--- config.mk ---
export PLATFORM = ihp-sg13g2
export DESIGN_NAME = ca_ps_sequencer
export DESIGN_NICKNAME = d
export VERILOG_FILES = /design/src/rtl/rpsc_pkg.sv /design/src/rtl/sec_timer.sv /design/src/rtl/ca_ps_sequencer.sv
export SDC_FILE = /design/constraint.sdc
export NUM_CORES = 1
export LEC_CHECK = 0
export ABC_AREA = 1
export CORE_ASPECT_RATIO = 1.25
export CORE_MARGIN = 25
export CORE_UTILIZATION = 60
export CTS_BUF_LIST = sg13g2_buf_4
export DETAILED_ROUTE_END_ITERATION = 16
export DONT_BUFFER_PORTS = 1
export PLACE_DENSITY = 0.78
export SLEW_MARGIN = 0
export SYNTH_ARGS = -nofsm -noshare
export SYNTH_HDL_FRONTEND = slang
export SYNTH_HIERARCHICAL = 1
export SYNTH_SLANG_ARGS = --single-unit
export TNS_END_PERCENT = 30
--- constraint.sdc ---
create_clock -name clk -period 2.7 [get_ports clk]
set_input_delay 0.54 -clock clk [delete_from_list [all_inputs] [get_ports clk]]
set_output_delay 0.54 -clock clk [all_outputs]
set_load 0.05 [all_outputs]
--- src/rtl/rpsc_pkg.sv ---
// rpsc_pkg: shared types and constants for the power-supply sequencer cards.
//   seq_state_t        sequencer states
//   trip_cause_t       latched trip causes reported to the operator panel
//   RPSC_TICKS_PER_SEC interlock tick rate
//   max2               integer max, used to size the timers
package rpsc_pkg;

    typedef enum logic [2:0] {
        OFF, FAN_UP, G1_EN, CA_START, RUN, TRIP, COOLDOWN
    } seq_state_t;

    typedef enum logic [3:0] {
        NONE, FAN_TO, PERM_TO, OK_TO, STATUS, I_HIGH, U_LOW, CA_NOK, FAN_LOST
    } trip_cause_t;

    localparam int RPSC_TICKS_PER_SEC = 64;

    function automatic int max2(input int a, input int b);
        return a > b ? a : b;
    endfunction

endpackage

--- src/rtl/sec_timer.sv ---
// sec_timer: loadable down-counter that stops at zero.
//   clk, reset  clock, asynchronous active-low reset (clears the count)
//   load        load value this cycle instead of counting
//   value       load value (duration in ticks minus one)
//   expired     count has reached zero
module sec_timer #(
    parameter int W = 8
) (
    input  logic         clk,
    input  logic         reset,
    input  logic         load,
    input  logic [W-1:0] value,
    output logic         expired
);

    logic [W-1:0] cnt;

    always_ff @(posedge clk or negedge reset)
        if (!reset)
            cnt <= '0;
        else if (load)
            cnt <= value;
        else if (cnt != '0)
            cnt <= cnt - 1'b1;

    assign expired = cnt == '0;

endmodule

--- src/rtl/ca_ps_sequencer.sv ---
// ca_ps_sequencer: CA power-supply start/run/trip/cooldown sequencer in front of card 1.
//   clk, reset                 interlock clock, asynchronous active-low reset
//   start_req/stop_req/ack_req operator panel levels (stop dominates start)
//   fan_running, i55/i47/i74/i75/i70/i77  fan tacho and card-1 feedback
//   o54_FAN_ON, o53_Not_G1_OK, o59_CA_PS_ACT  requests into card 1
//   o_state, o_trip, o_trip_cause, o_running  panel status
module ca_ps_sequencer
    import rpsc_pkg::*;
#(
    parameter int TICKS_PER_SEC = RPSC_TICKS_PER_SEC,
    parameter int FAN_SPIN_S    = 5,
    parameter int PERM_TO_S     = 10,
    parameter int OK_TO_S       = 70,
    parameter int COOL_S        = 30
) (
    input  logic        clk,
    input  logic        reset,
    input  logic        start_req,
    input  logic        stop_req,
    input  logic        ack_req,
    input  logic        fan_running,
    input  logic        i55_Not_Alarm,
    input  logic        i47_CA_ON_PERM_n,
    input  logic        i74_CA_Delay,
    input  logic        i75_Not_CA_OK,
    input  logic        i70_I_CA_High_n,
    input  logic        i77_U_CA_Low_n,
    output logic        o54_FAN_ON,
    output logic        o53_Not_G1_OK,
    output logic        o59_CA_PS_ACT,
    output seq_state_t  o_state,
    output logic        o_trip,
    output trip_cause_t o_trip_cause,
    output logic        o_running
);

    localparam int TMAX = max2(max2(FAN_SPIN_S, PERM_TO_S), max2(OK_TO_S, COOL_S)) * TICKS_PER_SEC;
    localparam int TW   = $clog2(TMAX + 1);

    seq_state_t    state, nxt;
    trip_cause_t   ilk, flt, tmo, tc, cause;
    logic          adv, expired;
    logic [TW-1:0] tval;

    sec_timer #(.W(TW)) u_timer (
        .clk     (clk),
        .reset   (reset),
        .load    (nxt != state),
        .value   (tval),
        .expired (expired)
    );

    always_comb begin
        ilk = !i55_Not_Alarm ? STATUS : !i70_I_CA_High_n ? I_HIGH : !i77_U_CA_Low_n ? U_LOW : NONE;
        flt = NONE;
        tmo = NONE;
        adv = 1'b0;
        // FAN_LOST is not checked in FAN_UP: the fan is still spinning up there,
        // and a missing tacho is reported as FAN_TO when the timer runs out.
        case (state)
            FAN_UP: begin
                flt = ilk;
                tmo = FAN_TO;
                adv = fan_running;
            end
            G1_EN: begin
                flt = ilk != NONE ? ilk : fan_running ? NONE : FAN_LOST;
                tmo = PERM_TO;
                adv = !i47_CA_ON_PERM_n;
            end
            CA_START: begin
                flt = ilk != NONE ? ilk : fan_running ? NONE : FAN_LOST;
                tmo = OK_TO;
                adv = !i75_Not_CA_OK && i74_CA_Delay;
            end
            RUN: flt = ilk != NONE ? ilk : i75_Not_CA_OK ? CA_NOK : fan_running ? NONE : FAN_LOST;
            default: ;
        endcase
        // Feedback arriving in the expiry cycle still counts as in time; a timeout beats stop.
        tc = flt != NONE ? flt : (expired && !adv) ? tmo : NONE;
        nxt = state;
        case (state)
            OFF:      if (start_req && !stop_req && !o_trip) nxt = FAN_UP;
            FAN_UP, G1_EN, CA_START, RUN:
                nxt = tc != NONE ? TRIP : stop_req ? COOLDOWN : adv ? seq_state_t'(state + 3'd1) : state;
            TRIP:     nxt = COOLDOWN;
            COOLDOWN: if (expired) nxt = OFF;
            default:  nxt = OFF;
        endcase
        tval = nxt == FAN_UP   ? TW'(FAN_SPIN_S * TICKS_PER_SEC - 1) :
               nxt == G1_EN    ? TW'(PERM_TO_S * TICKS_PER_SEC - 1) :
               nxt == CA_START ? TW'(OK_TO_S * TICKS_PER_SEC - 1) :
               nxt == COOLDOWN ? TW'(COOL_S * TICKS_PER_SEC - 1) : '0;
    end

    assign o_state = state;

    // Card-1 requests are decoded from the current state, so they follow it by one clk.
    always_ff @(posedge clk or negedge reset)
        if (!reset) begin
            state         <= OFF;
            cause         <= NONE;
            o54_FAN_ON    <= 1'b0;
            o53_Not_G1_OK <= 1'b1;
            o59_CA_PS_ACT <= 1'b0;
            o_running     <= 1'b0;
            o_trip        <= 1'b0;
            o_trip_cause  <= NONE;
        end else begin
            state         <= nxt;
            if (nxt == TRIP) cause <= tc;
            o54_FAN_ON    <= state != OFF;
            o53_Not_G1_OK <= !(state inside {G1_EN, CA_START, RUN});
            o59_CA_PS_ACT <= state inside {CA_START, RUN};
            o_running     <= state == RUN;
            if (state == TRIP) begin
                o_trip <= 1'b1;
                if (o_trip_cause == NONE) o_trip_cause <= cause;
            end else if (state == OFF && ack_req) begin
                o_trip       <= 1'b0;
                o_trip_cause <= NONE;
            end
        end

endmodule
; Yosys cells after proc, flatten, opt, wreduce, memory -nomap -nowiden
; Cells that the tools add are included.
[word_totals]
mem_count = 0
word_cells = 79
latchBits = 0
ramBits = 0
reg_bits = 29
rom_bits = 0
output_inout_bits = 12
[op_classes]
div_mod_pow = 0
magnitude_cmp = 0
n_mul = 0
addsub = 2
muxes = 29
bitwise = 0
n_reduce_logical = 26
eq_ne = 13
shifts = 0
[op_table]
columns = op, count
row1 = 13-bit two-way mux, 5
row2 = 4-bit two-way mux, 9
row3 = 3-bit two-way mux, 8
row4 = "3-bit == test, second input constant", 5
row5 = 13-bit zero test, 1
row6 = 13-bit nonzero test, 1
row7 = "13-bit by 1-bit subtractor with 13-bit output, second input constant", 1
row8 = "3-bit by 2-bit == test with 1-bit output, second input constant", 4
row9 = 3-bit case mux with 4 select lines, 1
row10 = 4-bit case mux with 3 select lines, 1
row11 = 4-bit nonzero test, 3
row12 = 11-bit two-way mux, 1
row13 = "3-bit by 1-bit == test with 1-bit output, second input constant", 2
row14 = 1-bit zero test, 6
row15 = 2-bit case mux with 3 select lines, 1
row16 = 2-bit nonzero test, 3
row17 = 3-bit nonzero test, 2
row18 = 1-bit logical AND, 5
row19 = 4-bit zero test, 1
row20 = 4-bit OR reduction, 1
row21 = "3-bit by 1-bit adder with 3-bit output, second input constant", 1
row22 = 3-bit zero test, 1
row23 = 3-bit != test, 1
row24 = 1-bit case mux with 3 select lines, 1
row25 = other kinds (4), 5

; Logic depth before layout (Yosys ltp)
; Gate-level depths: netlist of the first run.
[logic_depth]
ltp_word = 17
mapped_depth = 22
depth_no_buf = 20

; By module
; The synthesis of the first run kept the hierarchy.
[modules_own_cells]
columns = module, area_each_um2, cells_per_inst, n_inst
row1 = ca_ps_sequencer, 1730.9, 130, 1
row2 = sec_timer, 1368.1, 103, 1

; Worst setup path after synthesis of the first run
; No wires, ideal clock.
[synth_path]
path_type = reg-to-reg
start = register u_timer.cnt[0]
end = register u_timer.cnt[1]
slack_ps = 446
period_less_slack_ps = 2254
path_stages_with_launch = 22
arrival_time_ps = 2133
t_required_ps = 2579
path_cell_list = dfrbpq_1 -> nor2_2 -> nand4_1 -> nor3_2 -> nand3_1 -> nor3_2 -> nand3b_1 -> buf_4 -> inv_1 -> inv_1 -> nor3_1 -> nor3_2 -> nand3_1 -> nand2_1 -> nand2_1 -> nand2_1 -> nor2_1 -> nand2_1 -> buf_1 -> buf_1 -> o21ai_1 -> nor2b_1
[synth_between]
elab_chain_len = 13
elab_cells_between_ends = 22
cone_classes = 1 x add/sub / 5 x eq/ne / 11 x mux / 5 x reduce/logical
[synth_rtl]
columns = element, line_no
row1 = "start, declared", sec_timer.sv:16  ; logic [W-1:0] cnt;
row2 = "start signal, assigned", sec_timer.sv:22  ; cnt <= value;
row3 = "start signal, assigned", sec_timer.sv:24  ; cnt <= cnt - 1'b1;
row4 = 13-bit zero test (*), sec_timer.sv:26  ; assign expired = cnt == '0;
row5 = net expired, ca_ps_sequencer.sv:42  ; logic adv, expired;
row6 = 1-bit logical AND, ca_ps_sequencer.sv:80  ; tc = flt != NONE ? flt : (expired && !adv) ? tmo : NONE;
row7 = 4-bit two-way mux (2 in a row), ca_ps_sequencer.sv:80
row8 = 4-bit nonzero test, ca_ps_sequencer.sv:85  ; nxt = tc != NONE ? TRIP : stop_req ? COOLDOWN : adv ? seq_state_t'(state + 3'd1) : state;
row9 = 3-bit two-way mux, ca_ps_sequencer.sv:85
row10 = 3-bit case mux with 4 select lines (*), ca_ps_sequencer.sv:82  ; case (state)
row11 = net nxt[1], ca_ps_sequencer.sv:40  ; seq_state_t state, nxt;
row12 = 3-bit == test, ca_ps_sequencer.sv:93  ; nxt == COOLDOWN ? TW'(COOL_S * TICKS_PER_SEC - 1) : '0;
row13 = 11-bit two-way mux, ca_ps_sequencer.sv:93
row14 = 13-bit two-way mux, ca_ps_sequencer.sv:92  ; nxt == CA_START ? TW'(OK_TO_S * TICKS_PER_SEC - 1) :
row15 = 13-bit two-way mux, ca_ps_sequencer.sv:91  ; nxt == G1_EN ? TW'(PERM_TO_S * TICKS_PER_SEC - 1) :
row16 = 13-bit two-way mux, ca_ps_sequencer.sv:90  ; tval = nxt == FAN_UP ? TW'(FAN_SPIN_S * TICKS_PER_SEC - 1) :
row17 = 13-bit two-way mux, sec_timer.sv:21  ; else if (load)
; The timed path passes the listed nets; every way through them passes the cells marked *. The select of a mux whose other input is x is not followed.
; A chain may end at the register's enable or synchronous reset.

; Worst setup path after layout of the first run
[layout_path]
start = register u_timer.cnt[0]
end = register u_timer.cnt[3]
; The elaborated chain is that of the path after synthesis.

==> results.rst, run 1 <==
.. list-table::
   :header-rows: 1

   * - Metric
     - Value
   * - Routed vias
     - roughly 1.5k
   * - Initial DRT Pass Iterations
     - 4
   * - Register area share after synthesis
     - 45.8%
   * - Number of buffers added on ports
     - 0
   * - Net count of the finished layout
     - 261
   * - Die Span X
     - 114 um
   * - Total net switching power
     - 104 uW
   * - HPWL after detailed placement
     - 4000 um
   * - Antenna cell count
     - 0
   * - Post-route cell area
     - 0.00329 sq mm
   * - Most frequent cells in the layout
     - sg13g2_nand2_1, sg13g2_inv_1, sg13g2_dfrbpq_1
   * - Count of endpoints failing hold in the final timing report
     - 0
   * - Crit-path max FO
     - 8
   * - Data required time of the critical path
     - ~2.8 ns
   * - Fraction of layout cells with a size suffix above 1
     - between 10% and 20%
   * - Final Util
     - 68.1%
   * - I/O Pins
     - 24
   * - Die area
     - 0.0149 sq mm
   * - Portion of synthesized cell area occupied by the leading cell type
     - 45.8%
   * - Register area
     - around 0.0014 sq mm
   * - Critical Path Sink Type
     - register
   * - Count of maximum capacitance violations
     - 0
   * - Internal power consumption
     - 685 uW
   * - RSZ-0062 raised after global routing
     - false
   * - Number of cells produced by synthesis
     - 233
   * - Post-synth design cell area
     - 0.00310 sq mm
   * - Clock transition at the registers of the reported paths
     - about 0.04 ns
   * - FF+latch count, synth
     - 29
   * - Sequential cell fraction of total power
     - 70.8%
   * - Area of the multi-input gates
     - 0.00142 sq mm
   * - CP Data Arrival Time
     - 2.48 ns
   * - Cell breakdown of the critical path
     - nor2_2 > nand4_1 > nor3_2 > nand3_1 > nor3_2 > nand3b_1 > inv_1 > inv_1 > nor3_1 > nor3_2 > nand3_1 > nand2_1 > nand2_2 > nand2_1 > nand2_1 > nand2_2 > buf_4 > buf_1 > a21oi_1 > nand2_1 > nand2_1
   * - Bufs on Longest Clock Path
     - 2
   * - Vias in the first global route
     - 1475
   * - Worst-path cell with the longest stage delay
     - sg13g2_dfrbpq_1
   * - Clock group share of total power
     - between 20% and 30%
   * - Avg Inst Size Synth
     - ~13 sq um
   * - Count of inserted tapcells
     - 0
   * - Most area-hungry cell type in the Yosys netlist
     - sg13g2_dfrbpq_1
   * - Final GP Congestion
     - 0.489
   * - Yosys synthesis warning count
     - 4
   * - Sum of buffers and inverters on the critical path
     - 4
   * - Cell mode on critical path
     - sg13g2_nand2_1
   * - Crit-path leading delay family
     - simple AND/OR/NAND/NOR gates
   * - Worst stage delay on the critical path
     - 0.21 ns
   * - Sum of overflow across all layers after global routing
     - 0
   * - Max-slew violations
     - 0
   * - # fillers
     - 253
   * - Total design power
     - 789 uW
   * - Routed length per instance
     - 20.5 um
   * - Maximum vdd drop
     - about 1.8 mV
   * - Detail Route Antenna Nets
     - 0
   * - Min setup slack post-route
     - around 0.32 ns
   * - Clock latency of the later-clocked register in the worst-skew pair
     - between 0.2 and 0.25 ns
   * - Global router's overall resource usage
     - 5.09%
   * - CTS tree
     - built
   * - Total wire length
     - 5110 um
   * - Ratio of routed vias to standard cells
     - slightly above 6
   * - Setup TNS Final
     - 0 ns
   * - P per Cell Area
     - 240 mW/mm^2
   * - Height of the die
     - ~130 um
   * - Area after detailed placement
     - 0.00314 sq mm
   * - Starting DRC count in detailed routing
     - 87
   * - Pins over their fanout limit
     - 0
   * - DR DRC count
     - 0
   * - Least-Margin Pin Slew
     - between 0.3 and 0.4 ns
   * - Final critical delay including setup and external delays
     - 2.38 ns
   * - Root Buffer Master
     - sg13g2_buf_4
   * - Maximum level of the CTS H-tree
     - 3
   * - Endpoints failing setup
     - 0
   * - Leakage component of the power
     - about 110 nW
   * - Switching share of power
     - 13.2%
   * - Largest cells by area after synthesis
     - sg13g2_dfrbpq_1, sg13g2_nand2_1, sg13g2_nand3_1, sg13g2_inv_1, sg13g2_o21ai_1
   * - Starting utilization of the core area
     - 64.2%
   * - Number of sinks driven by the clock tree
     - 29
   * - Worst hold path class
     - reg -> reg
   * - Signed area change from the synthesized netlist to the final layout
     - 6.03%
   * - Maximum number of pins on one net before global-route repair
     - 30
   * - Type of the worst setup path
     - reg -> reg
   * - Count of different cell masters after synthesis
     - 25
   * - Final worst-path cycle share
     - 88.1%
   * - Slew HR
     - 86.1%
   * - Placement Rows
     - 20
   * - Post-Place Setup Slack
     - between 0.2 and 0.3 ns
   * - Critical Path Start
     - u_timer/cnt[0]
   * - Number of CTS-inserted buffers
     - 9
   * - Leading cell type in the layout, fill and taps excluded
     - sg13g2_nand2_1
   * - Number of antenna violations at the first check in global routing
     - 0
   * - Critical path launch point type
     - register
   * - Core Box Area
     - 0.00483 sq mm
   * - First-pass GRT wire length
     - 8410 um
   * - Launch point of the worst reg-to-reg path
     - u_timer/cnt[0]
   * - Worst clock skew on the final layout
     - 0.00499 ns
   * - Max Fclk
     - 420 MHz
   * - Worst hold path startpoint
     - cause[3]
   * - Run status
     - completed
   * - Combinational share of power
     - 0.7%
path summary, 6_finish.rpt:
check / endpoint / slack [ns] / cells after the start
min reg2reg: o_trip_cause[3] / 0.29 / 2
min: o_trip_cause[3] / 0.29 / 2
max in group asynchronous: o_trip_cause[1] / 2.25 / 0
min in group asynchronous: o_state[2] / 0.42 / 0
max: u_timer/cnt[3] / 0.32 / 21
max reg2reg: u_timer/cnt[3] / 0.32 / 21
cells in the mapped netlist, drive strengths merged:
library cell and count:
nor2 17, xor2 1, nor4 1, nand4 4, buf 5, tielo 1, nand2b 3, a21o 1
nor3 8, dfrbpq 29, and2 1, o21ai 16, nand3b 1, nand3 24, a21oi 13, nand2 67
nor2b 6, inv 35
power groups by stage:
| stage | Sequential, mW | Combinational (mW) | Clock (mW) |
|---|---|---|---|
| 2_1_floorplan | 0.564 | 0.00441 | 0 |
| 3_3_place_gp | 0.564 | 0.00492 | 0 |
| 3_5_place_dp | 0.564 | 0.00515 | 0 |
| 4_1_cts | 0.559 | 0.00517 | 0.232 |
| 5_1_grt | 0.558 | 0.00637 | 0.251 |
| 6_report | 0.559 | 0.00525 | 0.225 |
cell type report:
cell class	count	area share, %
flip-flops and latches	29	43.2
multi-input cells	163	43.1
repair buffers	9	2.21
inverters	35	6.52
tie cells	2	0.442
clock inverters	3	0.497
clock buffers	9	3.98
layer usage:
layer / track usage (%) / routed length, um / vias to the layer above
Metal4: 0 / 202 / 0
Metal3: 8.40 / 2340 / 44
Metal1: - / - / 793
Metal2: 12.3 / 2570 / 691
Metal5: 0 / 0 / -
through the flow:
step           hold slack (ns)  instances
6_report                 0.293        250
5_1_grt                  0.313        250
4_1_cts                  0.292        250
3_5_place_dp             0.283        238
3_3_place_gp             0.283        238
2_1_floorplan            0.272        234
worst min-delay path: stages (launching register included):
cell and delay, ns:
sg13g2_dfrbpq_1 0.18, sg13g2_nand3_1 0.04, sg13g2_o21ai_1 0.04
cell families (layout without fill, tap and decap cells):
kind of cell	count (synthesis)	after routing	share of synthesized area, %
buffers and inverters	40	56	8.31
DFF	29	29	45.8
AOI/OAI and AO/OA	30	30	8.90
xor gates and xnor gates	1	1	0.468
and+or+nand+nor	132	132	36.2
other	1	2	0.234
registers in the layout, indices dropped and copies added (netlist names):
| name | flops |
|---|---|
| u_timer/cnt | 13 |
| cause | 4 |
| o_state | 3 |
| o53_Not_G1_OK | 1 |
| o59_CA_PS_ACT | 1 |
| o_running | 1 |
| o_trip_cause | 4 |
| o54_FAN_ON | 1 |
| o_trip | 1 |
timing repair:
| item | in CTS | in global routing |
|---|---|---|
| hold endpoints to repair | 0 | 0 |
| setup endpoints to repair | 0 | 2 |
| hold buffers | 0 | 0 |
| gates resized for setup | 0 | 1 |
| setup buffers | 0 | 0 |
Note: power is estimated with default switching activity, not from simulation.
==> run 2: changes to the inputs <==
--- a/config.mk
+++ b/config.mk
@@ -5,14 +5,13 @@
 export SDC_FILE = /design/constraint.sdc
 export NUM_CORES = 1
 export LEC_CHECK = 0
-export ABC_AREA = 1
 export CORE_ASPECT_RATIO = 1.25
 export CORE_MARGIN = 25
 export CORE_UTILIZATION = 60
 export CTS_BUF_LIST = sg13g2_buf_4
 export DETAILED_ROUTE_END_ITERATION = 16
 export DONT_BUFFER_PORTS = 1
-export PLACE_DENSITY = 0.78
+export PLACE_DENSITY = 0.77
 export SLEW_MARGIN = 0
 export SYNTH_ARGS = -nofsm -noshare
 export SYNTH_HDL_FRONTEND = slang
==> run 2 against run 1 <==
Net effect:
- design area grew 4.1%
- maximum frequency increased by 4.8%
- critical path type unchanged
- largest cell class is now multi-input combinational cells
- highest routed layer unchanged
- global-route usage up 0.69 points
==> results.rst, run 2 <==
.. list-table::
   :header-rows: 1

   * - Metric
     - Value
   * - Run status
     - completed
   * - Max Fclk
     - 441 MHz (+4.8%)
   * - Total wire length
     - 6180 um (+21%)
   * - RSZ-0062 raised after global routing
     - false
   * - DR DRC count
     - 0 (unchanged)
   * - Count of buffers added by post-CTS timing repair for setup
     - 0 (unchanged)
   * - Most area-hungry cell type in the Yosys netlist
     - sg13g2_dfrbpq_1
   * - Bufs on Longest Clock Path
     - 2 (unchanged)
   * - Die Span X
     - 116 um (+1.5%)
   * - Leading cell type in the layout, fill and taps excluded
     - sg13g2_dfrbpq_1
   * - Portion of synthesized cell area occupied by the leading cell type
     - 43.5% (-2.3 points)
   * - Number of cells produced by synthesis
     - 224 (-3.9%)
   * - Clock latency of the later-clocked register in the worst-skew pair
     - 0.21 ns (about the same)
   * - Biggest register
     - u_timer/cnt
   * - Worst-path cell with the longest stage delay
     - sg13g2_dfrbpq_1
   * - Final worst-path cycle share
     - 84.1% (-4.1 points)
   * - Root Buffer Master
     - sg13g2_buf_4
   * - Top flop regs
     - u_timer/cnt (13), cause (4), o_trip_cause (4)
   * - Global router's overall resource usage
     - 5.77% (+0.69 points)
   * - Top FF cell, synth
     - sg13g2_dfrbpq_1
   * - Critical Path Start
     - o_state[1]
   * - Critical Path Sink Type
     - register
   * - Register area share after synthesis
     - 43.5% (-2.3 points)
   * - Maximum level of the CTS H-tree
     - 3 (unchanged)
   * - Die area
     - 0.0154 sq mm (+3.2%)
   * - Maximum vdd drop
     - 3.87 mV (+120%)
   * - End of the worst hold path
     - o_trip_cause[0]
   * - Antenna cell count
     - 0 (unchanged)
   * - Detail Route Antenna Nets
     - 0 (unchanged)
   * - Setup TNS Final
     - 0 ns (unchanged)
   * - Avg Inst Size Synth
     - 14.6 sq um (+9.6%)
   * - Number of antenna violations at the first check in global routing
     - 0 (unchanged)
   * - Maximum number of pins on one net before global-route repair
     - 30 (unchanged)
   * - Max-slew violations
     - 0 (unchanged)
   * - I/O Pins
     - 24 (unchanged)
   * - Launch point of the worst reg-to-reg path
     - o_state[1]
   * - Leakage component of the power
     - 123 nW (+13%)
   * - Slew HR
     - 88.3% (+2.2 points)
   * - CP Data Arrival Time
     - 2.36 ns (-0.12 ns)
   * - HPWL after detailed placement
     - 4870 um (+22%)
   * - Starting utilization of the core area
     - 63.0% (-1.2 points)
   * - End of the worst register-to-register path
     - u_timer/cnt[5]
   * - CTS Hold Buffers Added
     - 0 (unchanged)
   * - Number of CTS-inserted buffers
     - 9 (unchanged)
   * - Ratio of routed vias to standard cells
     - 6.78 (+11%)
   * - Fraction of layout cells with a size suffix above 1
     - 5.37% (-5.8 points)
   * - First-pass GRT wire length
     - 10100 um (+20%)
   * - Endpoints failing setup
     - 0 (unchanged)
   * - Worst stage delay on the critical path
     - 0.32 ns (+0.11 ns)
   * - Post-CTS Resized
     - 0 (unchanged)
   * - Clock transition at the registers of the reported paths
     - 0.04 ns (about the same)
   * - Sum of overflow across all layers after global routing
     - 0 (unchanged)
   * - Placed Instances
     - 230 (-3.4%)
   * - Most instantiated cells after synthesis
     - sg13g2_dfrbpq_1, sg13g2_o21ai_1, sg13g2_inv_1, sg13g2_nand2_1, sg13g2_nand3_1
   * - Count of maximum capacitance violations
     - 0 (unchanged)
   * - Height of the die
     - 132 um (+1.6%)
   * - Number of buffers added on ports
     - 0 (unchanged)
   * - Routed vias
     - 1640 (+7.3%)
   * - Cell breakdown of the critical path
     - buf_1 > nand2b_1 > a21o_1 > a221oi_1 > nand3_1 > a221oi_1 > nand4_1 > buf_1 > buf_1 > nand2_1 > o21ai_1
   * - Yosys synthesis warning count
     - 4 (unchanged)
   * - CTS tree
     - built
   * - Number of stages on the worst hold path
     - 2 (unchanged)
   * - Initial DRT Pass Iterations
     - 4 (unchanged)
   * - Vias in the first global route
     - 1587 (+7.6%)
   * - Type of the worst setup path
     - reg -> reg
   * - Signed area change from the synthesized netlist to the final layout
     - 4.78%
   * - Count of inserted tapcells
     - 0 (unchanged)
   * - Count of endpoints failing hold in the final timing report
     - 0 (unchanged)
   * - Crit-path max FO
     - 8 (unchanged)
   * - Placement Rows
     - 21 (+5.0%)
   * - Cell mode on critical path
     - sg13g2_buf_1
   * - Worst reg2reg setup slack
     - 0.43 ns (+0.11 ns)
   * - Worst hold path class
     - reg -> reg
   * - Least-Margin Pin Slew
     - 0.294 ns (-0.0560 ns)
   * - Most frequent cells in the layout
     - sg13g2_dfrbpq_1, sg13g2_o21ai_1, sg13g2_inv_1
   * - Worst hold path startpoint
     - cause[0]
   * - Final GP Congestion
     - 0.508 (+4.0%)
   * - Number of cells on the worst reg-to-reg path
     - 11 (-48%)
   * - Largest register FFs
     - 13 (unchanged)
   * - Pins over their fanout limit
     - 0 (unchanged)
   * - Data required time of the critical path
     - 2.79 ns (about the same)
   * - Post-synth design cell area
     - 0.00327 sq mm (+5.4%)
   * - Number of sinks driven by the clock tree
     - 29 (unchanged)
   * - Core Box Area
     - 0.00518 sq mm (+7.4%)
   * - P per Cell Area
     - 642 mW/mm^2 (+170%)
   * - Largest cells by area after synthesis
     - sg13g2_dfrbpq_1, sg13g2_o21ai_1, sg13g2_nand3_1, sg13g2_nand2_1, sg13g2_a21o_1
   * - Net count of the finished layout
     - 253 (-3.1%)
   * - Worst clock skew on the final layout
     - 0.00582 ns (+0.000824 ns)
   * - Most common cell in the synthesized netlist
     - sg13g2_dfrbpq_1
   * - Critical path launch point type
     - register
   * - Starting DRC count in detailed routing
     - 128 (+47%)
   * - Count of different cell masters after synthesis
     - 32 (+28%)
   * - Routed length per instance
     - 25.5 um (+25%)
   * - Final critical delay including setup and external delays
     - 2.27 ns (-0.110 ns)
   * - Number of non-filler instances in the completed layout
     - 242 (-3.2%)
   * - FF+latch count, synth
     - 29 (unchanged)
## run 2: cell types whose count changed after synthesis, sizes merged, moves of 4 or more
cell,previous run,this run
o21ai,16,24
xnor2,0,4
nor2b,6,11
a21oi,13,7
a21o,1,10
nand3,24,20
inv,35,21
a221oi,0,5
nand2,67,20
nor2,17,11
and2,1,11
## run 2: logic make-up (layout without fill, tap and decap cells)
kind of cell | count (synthesis) | count (layout) | synth area share (%)
other | 1 | 2 | 0.222
XOR/XNOR | 6 | 6 | 2.67
flip-flops | 29 | 29 | 43.5
AND/OR/NAND/NOR | 108 | 108 | 30.2
AO/OA/AOI/OAI | 48 | 48 | 15.4
buffers and inverters | 29 | 46 | 6.39
multiplexers | 3 | 3 | 1.67
## run 2: area by class of cell
cell class              instances  area, sq um
fillers                       275         1760
repair buffers                 13         94.3
clock inverters                 3         16.3
inverters                      21          116
clock buffers                   9          131
multi-input cells             165         1630
flip-flops and latches         29         1420
tie cells                       2         14.5
## run 2: how the worst max path moves through the flow
stage                                 to  slack [ns]  depth (start not counted)
final                     u_timer/cnt[5]        0.43                         11
after global routing      u_timer/cnt[4]        0.19                         11
after CTS                 u_timer/cnt[5]        0.44                         11
after detailed placement  u_timer/cnt[5]        0.46                         11
after global placement    u_timer/cnt[3]        0.52                         10
after floorplan           u_timer/cnt[9]        0.64                         13
## run 2: critical path: cells and delay by family, from the launching register on
family / cells / cell delay [ns]
and+or+nand+nor: 4 / 0.64
buffers and inverters: 3 / 0.52
DFF: 1 / 0.32
AOI/OAI and AO/OA: 4 / 0.65
## run 2: power breakdown
part / internal (mW) / switching, mW / total [mW]
combinational: 0.358 / 0.541 / 0.899
sequential: 0.877 / 0.193 / 1.07
clock: 0.125 / 0.103 / 0.228
## run 2: per-stage QoR
step / power (mW) / area [sq um] / utilization [%] / setup slack, ns / hold slack, ns
5_1_grt: 2.35 / 3420 / 66.0 / 0.187 / 0.314
3_3_place_gp: 1.94 / 3270 / 63.2 / 0.523 / 0.282
6_report: 2.20 / 3420 / 66.0 / 0.431 / 0.299
2_1_floorplan: 1.78 / 3270 / - / 0.644 / 0.266
3_5_place_dp: 1.97 / 3270 / 63.2 / 0.456 / 0.285
4_1_cts: 2.20 / 3420 / 66.0 / 0.441 / 0.297
## run 2: routing by layer
layer	wire, um	vias to the layer above	GRT usage [%]
Metal1	-	829	-
Metal3	2410	83	7.82
Metal5	0	-	0
Metal4	513	0	0.455
Metal2	3260	728	15.9
==> run 3: changes to the inputs <==
--- a/config.mk
+++ b/config.mk
@@ -7,11 +7,11 @@
 export LEC_CHECK = 0
 export CORE_ASPECT_RATIO = 1.25
 export CORE_MARGIN = 25
-export CORE_UTILIZATION = 60
+export CORE_UTILIZATION = 58
 export CTS_BUF_LIST = sg13g2_buf_4
 export DETAILED_ROUTE_END_ITERATION = 16
 export DONT_BUFFER_PORTS = 1
-export PLACE_DENSITY = 0.77
+export PLACE_DENSITY = 0.78
 export SLEW_MARGIN = 0
 export SYNTH_ARGS = -nofsm -noshare
 export SYNTH_HDL_FRONTEND = slang
==> constraint.sdc (replaced) <==
create_clock -name clk -period 2 [get_ports clk]
set_input_delay 0.4 -clock clk [delete_from_list [all_inputs] [get_ports clk]]
set_output_delay 0.4 -clock clk [all_outputs]
set_load 0.05 [all_outputs]
==> run 3 against run 2 <==
Net effect:
- global-route usage rose by 0.13 points
- maximum frequency rose by 18%
- register-to-register slack got worse by 0.35 ns
- clock power rose by 36%
- clock skew fell by 0.0013 ns
- sequential power rose by 33%
- largest cell class unchanged
- flip-flop and latch count did not move
- core utilization rose by 2.2 points
- clock-buffer cell count did not move
==> results.rst, run 3 (synthesis results as in run 2) <==
.. list-table::
   :header-rows: 1

   * - Metric
     - Value
   * - Metal4 track demand over resource in global routing
     - 0.423% (-0.032 points)
   * - Metal2 Usage GRT
     - 16.1% (+0.15 points)
   * - Clock latency of the later-clocked register in the worst-skew pair
     - 0.21 ns (about the same)
   * - Routed length per instance
     - 26.0 um (+2.1%)
   * - Placement Rows
     - 21 (unchanged)
   * - P per Cell Area
     - 871 mW/mm^2 (+36%)
   * - Top flop regs
     - u_timer/cnt (13), cause (4), o_trip_cause (4)
   * - Largest register FFs
     - 13 (unchanged)
   * - Starting DRC count in detailed routing
     - 125 (-2.3%)
   * - CTS Hold Buffers Added
     - 0 (unchanged)
   * - Fraction of layout cells with a size suffix above 1
     - 9.65% (+4.3 points)
   * - Leakage component of the power
     - 120 nW (-2.4%)
   * - Crit-path max FO
     - 5 (-3)
   * - Critical Path Sink Type
     - register
   * - Clock group share of total power
     - 9.9% (-0.5 points)
   * - Height of the die
     - 134 um (+1.1%)
   * - Count of inserted tapcells
     - 0 (unchanged)
   * - Critical path launch point type
     - register
   * - Crit-path leading delay family
     - simple AND/OR/NAND/NOR gates
   * - Max-slew violations
     - 0 (unchanged)
   * - First-pass GRT wire length
     - 10200 um (+1.3%)
   * - Total wire length
     - 6750 um (+9.2%)
   * - Sequential cell fraction of total power
     - 45.4% (-3.3 points)
   * - Sum of overflow across all layers after global routing
     - 0 (unchanged)
   * - Final GP Congestion
     - 0.518 (+1.9%)
   * - Run status
     - completed
   * - Data required time of the critical path
     - 2.10 ns (-0.69 ns)
   * - Number of cells on the worst reg-to-reg path
     - 13 (+2)
   * - Total design power
     - 3.13 mW (+42%)
   * - Critical path destination
     - u_timer/cnt[9]
   * - Initial DRT Pass Iterations
     - 4 (unchanged)
   * - Bufs on Longest Clock Path
     - 2 (unchanged)
   * - Die area
     - 0.0157 sq mm (+2.0%)
   * - Grt Metal3 use
     - 8.19% (+0.37 points)
   * - Pins over their fanout limit
     - 0 (unchanged)
   * - Post-Place Setup Slack
     - -0.00811 ns (-0.464 ns)
   * - Root Buffer Master
     - sg13g2_buf_4
   * - Final critical delay including setup and external delays
     - 1.92 ns (-0.346 ns)
   * - I/O Pins
     - 24 (unchanged)
   * - Critical Path Stages
     - 13 (+2)
   * - DR DRC count
     - 0 (unchanged)
   * - Post-route cell area
     - 0.00359 sq mm (+4.9%)
   * - Worst reg2reg setup slack
     - 0.08 ns (-0.35 ns)
   * - Number of sinks driven by the clock tree
     - 29 (unchanged)
   * - Total net switching power
     - 1.20 mW (+43%)
   * - End of the worst register-to-register path
     - u_timer/cnt[9]
   * - Number of antenna violations at the first check in global routing
     - 0 (unchanged)
   * - GRT busiest layer
     - Metal2
   * - Net count of the finished layout
     - 270 (+6.7%)
   * - Maximum vdd drop
     - 8.85 mV (+130%)
   * - Slew HR
     - 89.5% (+1.2 points)
   * - Most frequent cells in the layout
     - sg13g2_dfrbpq_1, sg13g2_o21ai_1, sg13g2_buf_1
   * - Number of CTS-inserted buffers
     - 9 (unchanged)
   * - Core Box Area
     - 0.00526 sq mm (+1.5%)
   * - CTS tree
     - built
   * - Global router's overall resource usage
     - 5.90% (+0.13 points)
   * - Antenna cell count
     - 0 (unchanged)
   * - Final worst-path cycle share
     - 96.2% (+12 points)
   * - Clock transition at the registers of the reported paths
     - 0.04 ns (about the same)
   * - Critical Path Start
     - u_timer/cnt[7]
   * - Combinational share of power
     - 44.6% (+3.7 points)
   * - Worst stage delay on the critical path
     - 0.22 ns (-0.10 ns)
   * - Least-Margin Pin Slew
     - 0.264 ns (-0.0295 ns)
   * - HPWL after detailed placement
     - 5090 um (+4.5%)
   * - Launch point of the worst reg-to-reg path
     - u_timer/cnt[7]
   * - Worst-path cell with the longest stage delay
     - sg13g2_dfrbpq_1
   * - Maximum number of pins on one net before global-route repair
     - 30 (unchanged)
   * - Min setup slack post-route
     - 0.0767 ns (-0.354 ns)
   * - Switching share of power
     - 38.4% (+0.28 points)
   * - # fillers
     - 268 (-2.5%)
   * - Count of maximum capacitance violations
     - 0 (unchanged)
   * - Ratio of routed vias to standard cells
     - 6.94 (+2.4%)
   * - Biggest register
     - u_timer/cnt
   * - CP Data Arrival Time
     - 2.02 ns (-0.34 ns)
   * - Count of endpoints failing hold in the final timing report
     - 0 (unchanged)
   * - Hold slack
     - 0.283 ns (-0.0167 ns)
   * - Area after detailed placement
     - 0.00337 sq mm (+3.0%)
   * - Signed area change from the synthesized netlist to the final layout
     - 9.89%
   * - Number of buffers added on ports
     - 0 (unchanged)
   * - Starting utilization of the core area
     - 62.1% (-0.91 points)
   * - Worst clock skew on the final layout
     - 0.00455 ns (-0.00127 ns)
   * - Maximum level of the CTS H-tree
     - 3 (unchanged)
   * - Leading cell type in the layout, fill and taps excluded
     - sg13g2_dfrbpq_1
   * - Type of the worst setup path
     - reg -> reg
   * - Die Span X
     - 117 um (+0.97%)
   * - Internal power consumption
     - 1.93 mW (+42%)
   * - Endpoints failing setup
     - 0 (unchanged)
   * - Worst hold path class
     - in -> async
   * - Sum of buffers and inverters on the critical path
     - 2 (-1)
   * - Cell breakdown of the critical path
     - nor4_2 > nand4_1 > inv_1 > nand2b_1 > a21oi_1 > a221oi_1 > and2_1 > a221oi_1 > nand4_1 > buf_4 > nor3_1 > mux2_1 > a21o_1
   * - Routed vias
     - 1798 (+9.6%)
   * - Max Fclk
     - 520 MHz (+18%)
   * - Detail Route Antenna Nets
     - 0 (unchanged)
   * - Vias in the first global route
     - 1633 (+2.9%)
[run 3: cell types whose count changed in the layout (fill, tap and decap cells not counted), sizes merged]
cell and delta:
buf +17
[run 3: worst min-delay path by stage]
stage,start,cells after the start,end,slack [ns]
floorplan,cause[1],2,o_trip_cause[1],0.27
detailed placement,cause[1],2,o_trip_cause[1],0.29
global placement,cause[0],2,o_trip_cause[0],0.28
finish,reset,0,o_trip_cause[0],0.28
CTS,reset,0,cause[1],0.29
global route,reset,0,cause[1],0.27
[run 3: cell type report]
type	count	area [sq um]	area share, %
clock buffers	9	131	3.64
repair buffers	30	234	6.52
clock inverters	3	16.3	0.455
inverters	21	116	3.24
flip-flops and latches	29	1430	39.7
tie cells	2	14.5	0.404
multi-input cells	165	1650	46.0
[run 3: per-stage QoR]
step	util (%)	TNS, ns	instances
after floorplan	-	0	225
after global placement	64.2	0	243
after detailed placement	64.2	-0.0104	243
after CTS	67.4	0	257
after global routing	68.3	-0.199	259
final	68.3	0	259
[run 3: power groups by stage]
stage	Combinational [mW]	Sequential (mW)	Clock [mW]
final	1.40	1.42	0.310
after floorplan	0.978	1.42	0
after detailed placement	1.30	1.41	0
after global routing	1.54	1.45	0.339
after global placement	1.26	1.40	0
after CTS	1.35	1.41	0.315
[run 3: what timing repair did]
item | CTS | global route
resized for setup | 0 | 8
setup buffers | 2 | 2
pin swaps | 1 | 4
setup endpoints to repair | 8 | 13
hold endpoints to repair | 0 | 0
[run 3: routing by layer]
layer	part of all wire, %	wire length (um)
Metal3	41	2760
Metal2	52	3510
Metal5	0.10	7
Metal4	6.8	459
